===== config.mk =====
export PLATFORM = ihp-sg13g2
export DESIGN_NAME = digit_divider_seq
export DESIGN_NICKNAME = d
export VERILOG_FILES = /design/src/rtl/digit_divider_seq.sv
export SDC_FILE = /design/constraint.sdc
export NUM_CORES = 1
export LEC_CHECK = 0
export BUFFER_PORTS_ARGS = -buffer_cell sg13g2_buf_4
export CORE_MARGIN = 20
export CORE_UTILIZATION = 60
export CTS_BUF_LIST = sg13g2_buf_4 sg13g2_buf_8 sg13g2_buf_16
export CTS_CLUSTER_SIZE = 8
export DETAILED_ROUTE_END_ITERATION = 10
export PLACE_DENSITY = 0.84
export SKIP_CTS_REPAIR_TIMING = 1
export SLEW_MARGIN = 5
export SYNTH_ARGS = -nofsm -noshare
export SYNTH_HDL_FRONTEND = slang
export SYNTH_SLANG_ARGS = --single-unit

===== constraint.sdc =====
create_clock -name clk -period 2.5 [get_ports clk]
set_clock_uncertainty 0.2 [all_clocks]
set_input_delay 0.25 -clock clk [delete_from_list [all_inputs] [get_ports clk]]
set_output_delay 0.25 -clock clk [all_outputs]
set_load 0.005 [all_outputs]

===== src/rtl/digit_divider_seq.sv =====
// Sequential binary-to-BCD converter (shift-and-add-3, one input bit per clock).
// Define DIGIT_DIVIDER_SAT_EN to force all-nines on overflow; otherwise o_bcd is value mod 10^DIGITS.
module digit_divider_seq #(
   parameter int IN_W   = 14,
   parameter int DIGITS = 4
) (
   input  logic                  clk,
   input  logic                  reset_n,
   input  logic                  i_start,
   input  logic [IN_W-1:0]       i_value,
   output logic                  o_busy,
   output logic                  o_done,
   output logic [4*DIGITS-1:0]   o_bcd,
   output logic                  o_overflow
);

   localparam int BCD_W = 4 * DIGITS;
   localparam int CAT_W = BCD_W + IN_W;
   localparam int CNT_W = (IN_W > 1) ? $clog2(IN_W) : 1;
   localparam logic [CNT_W-1:0] LAST_BIT = CNT_W'(IN_W - 1);
   localparam logic [BCD_W-1:0] ALL_NINES = {DIGITS{4'h9}};

   typedef enum logic {IDLE, CONV} state_t;

   state_t             state_q, state_d;
   logic [IN_W-1:0]    shift_q, shift_d;
   logic [BCD_W-1:0]   scratch_q, scratch_d;
   logic [CNT_W-1:0]   cnt_q, cnt_d;
   logic               ovf_q, ovf_d;
   logic [BCD_W-1:0]   bcd_q, bcd_d;
   logic               overflow_q, overflow_d;
   logic               done_q, done_d;

   logic [BCD_W-1:0]   adj;
   logic [CAT_W-1:0]   cat_sh;
   logic [BCD_W-1:0]   scr_sh;
   logic [IN_W-1:0]    shf_sh;
   logic               carry;
   logic               ovf_next;
   logic [BCD_W-1:0]   result;

   // Per-digit add-3 correction; digits stay in 0..9 so the sum fits a nibble.
   for (genvar g = 0; g < DIGITS; g++) begin : g_adj
      assign adj[4*g +: 4] = (scratch_q[4*g +: 4] >= 4'd5) ? scratch_q[4*g +: 4] + 4'd3
                                                           : scratch_q[4*g +: 4];
   end

   // The bit leaving the top digit is lost; what remains is still correct mod 10^DIGITS.
   assign carry    = adj[BCD_W-1];
   assign cat_sh   = {adj[BCD_W-2:0], shift_q, 1'b0};
   assign scr_sh   = cat_sh[CAT_W-1:IN_W];
   assign shf_sh   = cat_sh[IN_W-1:0];
   assign ovf_next = ovf_q | carry;

`ifdef DIGIT_DIVIDER_SAT_EN
   assign result = ovf_next ? ALL_NINES : scr_sh;
`else
   assign result = scr_sh;
`endif

   always_comb begin
      state_d    = state_q;
      shift_d    = shift_q;
      scratch_d  = scratch_q;
      cnt_d      = cnt_q;
      ovf_d      = ovf_q;
      bcd_d      = bcd_q;
      overflow_d = overflow_q;
      done_d     = 1'b0;
      case (state_q)
         IDLE: begin
            if (i_start) begin
               shift_d   = i_value;
               scratch_d = '0;
               cnt_d     = '0;
               ovf_d     = 1'b0;
               state_d   = CONV;
            end
         end
         CONV: begin
            shift_d   = shf_sh;
            scratch_d = scr_sh;
            ovf_d     = ovf_next;
            cnt_d     = cnt_q + 1'b1;
            if (cnt_q == LAST_BIT) begin
               cnt_d      = '0;
               bcd_d      = result;
               overflow_d = ovf_next;
               done_d     = 1'b1;
               state_d    = IDLE;
            end
         end
         default: state_d = IDLE;
      endcase
   end

   always_ff @(posedge clk or negedge reset_n) begin
      if (!reset_n) begin
         state_q    <= IDLE;
         shift_q    <= '0;
         scratch_q  <= '0;
         cnt_q      <= '0;
         ovf_q      <= 1'b0;
         bcd_q      <= '0;
         overflow_q <= 1'b0;
         done_q     <= 1'b0;
      end else begin
         state_q    <= state_d;
         shift_q    <= shift_d;
         scratch_q  <= scratch_d;
         cnt_q      <= cnt_d;
         ovf_q      <= ovf_d;
         bcd_q      <= bcd_d;
         overflow_q <= overflow_d;
         done_q     <= done_d;
      end
   end

   assign o_busy     = (state_q == CONV);
   assign o_done     = done_q;
   assign o_bcd      = bcd_q;
   assign o_overflow = overflow_q;

endmodule

==> flow_summary.json, run 1 <==
{
  "outcome": "finished, final reports clean",
  "finish.net_count": 347,
  "fraction_of_final_layout_cells_sized_beyond_drive_strength_1": 0.139,
  "rsz0062_at_grt": "no",
  "first_pass_grt_wire_length_um": 12800,
  "postLayoutCellArea_sq_um": 5660,
  "finalNonFillerCells": 330,
  "syn_nets": 286,
  "final_hold_violation_count": 0,
  "worst-setup-path-type": "primary input to async pin",
  "route.vias.total": 2001,
  "effective_utilization_at_floorplan": 0.630,
  "worstMarginPinSlew_ns": 0.217,
  "dp_slack_ns": 1.09,
  "timing.critical_path.buf_inv": 5,
  "critical_path.max_fanout": 7,
  "power_density_nw_per_um2": 541,
  "n_antenna_cell": 0,
  "ys_seq_elements": 54,
  "min_delay_path_depth": 4,
  "clock_tree_root": "sg13g2_buf_4",
  "timing.critical_path.required_ns": 2.36,
  "report.power.total_mw": 3.06,
  "hpwl_um": 6070,
  "netlist_area_sq_um": 4970,
  "clock_pin_slew_on_the_worst_setup_and_hold_paths_ns": 0.05,
  "cts_inserted_buffers": 9,
  "tap_cells": 0,
  "drt.antenna.violating_nets": 0,
  "drv_cap": 0,
  "final.min_clock_period_ns": 1.44,
  "placedCellCount": 317,
  "cts_buffer_depth": 2,
  "largest_net_degree_at_the_start_of_global_routing": 9,
  "num_io_pins": 36,
  "drcViolationCount": 0,
  "r2r-start": "o_busy",
  "tritoncts_clock_tree": "done",
  "hold_end": "shift_q[12]",
  "max_freq_mhz": 695,
  "firstDrtPassIters": 4,
  "number_of_antenna_violations_at_the_first_check_in_global_routing": 0,
  "final.setup.tns_ns": 0,
  "minimum_setup_slack_among_reg_to_reg_paths_ns": 1.07,
  "ys_seq_area_frac": 0.533,
  "placed_inst_area_sq_um": 5490,
  "drt-initial-drc-count": 179,
  "ys_types": 24,
  "wire_per_inst_um": 23.4,
  "floorplan.rows": 23,
  "hold_path_class": "primary input to flop",
  "setup_slack_ns": 1.06,
  "power.ir.vdd_worst_uv": 2580,
  "critical-path-max-stage-delay_ns": 0.35,
  "postRouteWirelength_um": 7710,
  "clock_latency_ns": 0.23,
  "globalRouteOverflowTotal": 0,
  "crit_family": "buffers and inverters",
  "hold_path_startpoint": "i_value[12]",
  "cts_htree_levels": 3,
  "max-slew-margin-rel": 0.913,
  "fin_crit_sh": 0.576,
  "dominant_synthesized_flop_cell": "sg13g2_dfrbpq_1",
  "setup_viol_count_final": 0,
  "setup.worst_path.start_class": "primary input",
  "timing.critical_path.cells": "dlygate4sd3_1 -> buf_4 -> buf_1 -> buf_1 -> buf_1",
  "power.leakage_nw": 178,
  "worst_flop_to_flop_path_endpoint": "shift_q[4]",
  "fanout_violations": 0,
  "die_h_um": 131,
  "core-area_sq_um": 7890,
  "dieWidth_um": 131,
  "placement.io_buffers": 35,
  "critical_path.endpoint_type": "async pin",
  "grt_pass1_vias": 2060,
  "postSynthAreaPerCell_sq_um": 18.5,
  "gp_congestion": 0.501,
  "ff2ff_path_depth": 6,
  "worstPathArrival_ns": 1.30,
  "num-fill-cells": 343,
  "yosysWarningCount": 1,
  "crit_path_frequent_cell": "sg13g2_buf_1",
  "report.final.slew_viol_count": 0,
  "vias_per_cell": 6.06,
  "syn-instance-count": 269,
  "area_growth_pct": 14.0,
  "cp_slowest_cell": "sg13g2_dlygate4sd3_1",
  "track_usage": 0.0653,
  "clock_sink_count": 54,
  "die_area_sq_um": 17200
}
-- metal layers --
metal | vias up | wire length, um | track usage
Metal2 | 878 | 4210 | 0.169
Metal1 | 1085 | - | -
Metal3 | 36 | 3350 | 0.101
Metal5 | - | 7 | 0
Metal4 | 2 | 153 | 0
-- synthesized netlist by cell type, drive strengths merged, types with 6 or more instances --
cell type	instances	area [sq um]
a21o	13	165
a21oi	19	172
and2	15	136
buf	14	183
dfrbpq	54	2650
inv	11	61.7
mux2	34	617
nand2	17	123
nand3	6	54.4
nor2	10	76.2
nor2b	19	172
o21ai	28	254
or2	8	72.6
-- per-stage QoR --
stage                     hold slack [ns]   util
final                              0.0592  0.718
after global routing               0.0532  0.718
after CTS                         -0.0105  0.714
after detailed placement           0.0845  0.696
after global placement             0.0755  0.696
after floorplan                    0.0678      -
-- state kept, by name, summed over array words and instances (netlist names) --
| signal | flops |
|---|---|
| o_overflow | 1 |
| o_bcd | 16 |
| shift_q | 14 |
| o_busy | 1 |
| o_done | 1 |
| ovf_q | 1 |
| scratch_q | 16 |
| cnt_q | 4 |
-- final cells by class --
class | count | area, sq um | share of cell area
Timing Repair Buffer | 64 | 737 | 0.130
Clock buffer | 9 | 131 | 0.0231
Multi-Input combinational cell | 190 | 2080 | 0.367
Clock inverter | 2 | 10.9 | 0.00192
Inverter | 11 | 61.7 | 0.0109
Sequential cell | 54 | 2650 | 0.467
-- worst max path at each step --
stage                     depth (start not counted)  slack (ns)     start    endpoint
after global placement                            4        1.13  cnt_q[2]    o_bcd[7]
after global routing                              6        0.95    o_busy  shift_q[4]
final                                             5        1.06   reset_n      o_done
after detailed placement                          4        1.09  cnt_q[2]    o_bcd[5]
after floorplan                                   6        1.40  cnt_q[0]   o_bcd[14]
after CTS                                         4        1.08  cnt_q[2]    o_bcd[5]
-- cell families after synthesis --
kind of cell           share of synthesized area
buffers and inverters                     0.0493
flip-flops                                 0.533
XOR/XNOR                                 0.00877
AND/OR/NAND/NOR                            0.155
AO/OA/AOI/OAI                              0.130
multiplexers                               0.124
-- tightest hold or removal path, stage by stage --
cell and delay [ns]:
sg13g2_buf_4 0.06, sg13g2_and2_1 0.06, sg13g2_a21oi_1 0.04, sg13g2_o21ai_1 0.05
-- cells in the final DEF (no fill, tap or decap) --
master / instances
sg13g2_o21ai_1: 28
sg13g2_and2_1: 15
sg13g2_mux2_1: 34
sg13g2_nand3b_1: 4
sg13g2_nor3_1: 3
sg13g2_nand3_1: 6
sg13g2_buf_4: 44
sg13g2_or2_1: 8
sg13g2_dfrbpq_1: 54
sg13g2_a22oi_1: 5
sg13g2_inv_1: 12
sg13g2_xnor2_1: 3
sg13g2_nand2b_1: 5
sg13g2_buf_1: 27
sg13g2_nor2b_1: 19
sg13g2_a21o_1: 13
sg13g2_dlygate4sd3_1: 2
sg13g2_a21oi_1: 19
sg13g2_nor2_1: 9
sg13g2_nand4_1: 1
sg13g2_inv_2: 1
sg13g2_nand2_1: 17
sg13g2_nor2_2: 1
-- power breakdown --
part	switching (mW)	internal (mW)	total, mW
Sequential	0.197	1.64	1.84
Combinational	0.352	0.561	0.913
Clock	0.175	0.135	0.310
Note: power is estimated with default switching activity, not from simulation.
==> run 2: changes to the inputs <==
--- a/config.mk
+++ b/config.mk
@@ -5,13 +5,14 @@
 export SDC_FILE = /design/constraint.sdc
 export NUM_CORES = 1
 export LEC_CHECK = 0
+export ABC_AREA = 1
 export BUFFER_PORTS_ARGS = -buffer_cell sg13g2_buf_4
 export CORE_MARGIN = 20
-export CORE_UTILIZATION = 60
+export CORE_UTILIZATION = 56
 export CTS_BUF_LIST = sg13g2_buf_4 sg13g2_buf_8 sg13g2_buf_16
 export CTS_CLUSTER_SIZE = 8
 export DETAILED_ROUTE_END_ITERATION = 10
-export PLACE_DENSITY = 0.84
+export PLACE_DENSITY = 0.8
 export SKIP_CTS_REPAIR_TIMING = 1
 export SLEW_MARGIN = 5
 export SYNTH_ARGS = -nofsm -noshare
==> constraint.sdc (replaced) <==
create_clock -name clk -period 1.35 [get_ports clk]
set_clock_uncertainty 0.2 [all_clocks]
set_input_delay 0.135 -clock clk [delete_from_list [all_inputs] [get_ports clk]]
set_output_delay 0.135 -clock clk [all_outputs]
set_load 0.005 [all_outputs]
==> flow_summary.json, run 2 <==
{
  "most_frequent_cells_after_synthesis": "75 x sg13g2_nand2_1, 54 x sg13g2_dfrbpq_1, 38 x sg13g2_inv_1",
  "synth_top_cell_by_area": "sg13g2_dfrbpq_1",
  "critical_path.endpoint_type": "flop",
  "dieWidth_um": 130,
  "drcViolationCount": 0,
  "clock_latency_ns": 0.23,
  "timing.critical_path.cells": "inv_1 -> nand3_1 -> dlygate4sd3_1 -> o21ai_1",
  "tap_cells": 0,
  "report.power.total_mw": 5.89,
  "gp_congestion": 0.484,
  "worstMarginPinSlew_ns": 0.214,
  "number_of_antenna_violations_at_the_first_check_in_global_routing": 0,
  "critical-path-max-stage-delay_ns": 0.40,
  "minimum_setup_slack_among_reg_to_reg_paths_ns": 0.05,
  "leading_cell_type_by_number_of_instances_after_synthesis": "sg13g2_nand2_1",
  "clock_sink_count": 54,
  "fin_crit_sh": 0.964,
  "yosysWarningCount": 1,
  "die_h_um": 130,
  "report.final.slew_viol_count": 0,
  "postSynthAreaPerCell_sq_um": 16.7,
  "first_pass_grt_wire_length_um": 12200,
  "worst-setup-path-type": "flop to flop",
  "vias_per_cell": 5.90,
  "effective_utilization_at_floorplan": 0.580,
  "critical_path.max_fanout": 7,
  "die_area_sq_um": 16800,
  "cts_buffer_depth": 2,
  "postRouteWirelength_um": 7930,
  "clock_pin_slew_on_the_worst_setup_and_hold_paths_ns": 0.05,
  "hold_path_class": "primary input to async pin",
  "dominant_synthesized_flop_cell": "sg13g2_dfrbpq_1",
  "setup_viol_count_final": 0,
  "netlist.area_leader.share": 0.588,
  "final_hold_violation_count": 0,
  "drv_cap": 0,
  "power.leakage_nw": 179,
  "core-area_sq_um": 7760,
  "placement.io_buffers": 35,
  "cp_slowest_cell": "sg13g2_dlygate4sd3_1",
  "route.vias.total": 2053,
  "worstPathArrival_ns": 1.19,
  "floorplan.rows": 23,
  "cts_inserted_buffers": 9,
  "track_usage": 0.0638,
  "globalRouteOverflowTotal": 0,
  "power.ir.vdd_worst_uv": 11900,
  "final.min_clock_period_ns": 1.30,
  "fanout_violations": 0,
  "max-slew-margin-rel": 0.915,
  "ys_seq_elements": 54,
  "n_antenna_cell": 0,
  "cts_htree_levels": 3,
  "ys_types": 23,
  "finish.net_count": 365,
  "area_growth_pct": 22.4,
  "timing.critical_path.required_ns": 1.24,
  "wire_per_inst_um": 22.8,
  "power_density_nw_per_um2": 1070,
  "firstDrtPassIters": 4,
  "clock_tree_root": "sg13g2_buf_4",
  "grt_pass1_vias": 2027,
  "num_io_pins": 36,
  "outcome": "finished, final reports clean",
  "hpwl_um": 5840,
  "ys_seq_area_frac": 0.588,
  "drt.antenna.violating_nets": 0,
  "placed_inst_area_sq_um": 5120,
  "tritoncts_clock_tree": "done",
  "drt-initial-drc-count": 154,
  "layout_common_cells": "75 x sg13g2_nand2_1, 54 x sg13g2_dfrbpq_1, 44 x sg13g2_buf_4",
  "largest_net_degree_at_the_start_of_global_routing": 9,
  "postLayoutCellArea_sq_um": 5510,
  "fraction_of_final_layout_cells_sized_beyond_drive_strength_1": 0.170,
  "num-fill-cells": 357,
  "synth_top_cells_by_area": "sg13g2_dfrbpq_1 59%, sg13g2_nand2_1 12%, sg13g2_o21ai_1 4.6%",
  "netlist_area_sq_um": 4500,
  "layout.cells.most_common": "sg13g2_nand2_1",
  "setup.worst_path.start_class": "flop",
  "max_freq_mhz": 768,
  "syn-instance-count": 270,
  "syn_nets": 287
}
==> run 2: changes by cell type in the layout (fill, tap and decap cells not counted), sizes merged, moves of 13 or more <==
cell / previous run / this run
nor2b: 19 / 3
mux2: 34 / 4
dlygate4sd3: 2 / 15
a221oi: 0 / 13
and2: 15 / 0
inv: 13 / 41
nand2: 17 / 79
==> run 2: layer usage <==
metal   GRT usage  wire, um  up-vias
Metal1          -         -     1072
Metal3     0.0912      3060       50
Metal2      0.174      4540      931
Metal4    0.00139       328        0
Metal5          0         0        -
==> run 2: cell type report <==
| class | instances | area, sq um | share of cell area |
|---|---|---|---|
| Inverter | 39 | 218 | 0.0395 |
| Sequential cell | 54 | 2650 | 0.480 |
| Clock buffer | 9 | 131 | 0.0237 |
| Multi-Input combinational cell | 166 | 1530 | 0.278 |
| Timing Repair Buffer | 78 | 971 | 0.176 |
| Clock inverter | 2 | 10.9 | 0.00198 |
==> run 2: per-stage QoR <==
step	utilization	hold slack (ns)	std cells	setup TNS (ns)	setup WS, ns
finish	0.709	0.0435	348	0	0.0481
detailed placement	0.659	0.0844	322	0	0.155
global placement	0.659	0.0825	322	0	0.186
CTS	0.677	-0.139	333	-0.0500	-0.0500
global route	0.709	0.0358	348	-0.0245	-0.0159
floorplan	-	0.0320	270	0	0.278
==> run 2: critical path: cells and delay by family (launching register included) <==
kind	cells	cell delay, ns
AO/OA/AOI/OAI	1	0.05
flip-flops	1	0.25
AND/OR/NAND/NOR	1	0.09
buffers and inverters	2	0.57
==> run 2: logic make-up (layout without fill, tap and decap cells) <==
kind of cell | count (synthesis) | after routing | synth area share
AOI/OAI and AO/OA | 45 | 45 | 0.108
xor gates and xnor gates | 8 | 8 | 0.0258
buffers and inverters | 50 | 128 | 0.0718
DFF | 54 | 54 | 0.588
muxes | 4 | 4 | 0.0161
and+or+nand+nor | 109 | 109 | 0.191
==> run 2: worst paths after layout <==
kind                              start             to  cells past startpoint
max reg2reg                      o_busy     shift_q[0]                      4
min reg2reg                scratch_q[0]   scratch_q[0]                      2
max                              o_busy     shift_q[0]                      4
min                             reset_n  scratch_q[14]                      2
max in group asynchronous       reset_n       o_bcd[3]                      3
min in group clk                i_start   scratch_q[0]                      5
==> run 2: where the power goes <==
part / switching [mW] / internal (mW)
Combinational: 1.00 / 0.864
Sequential: 0.247 / 3.21
Clock: 0.321 / 0.250
Total: 1.57 / 4.32
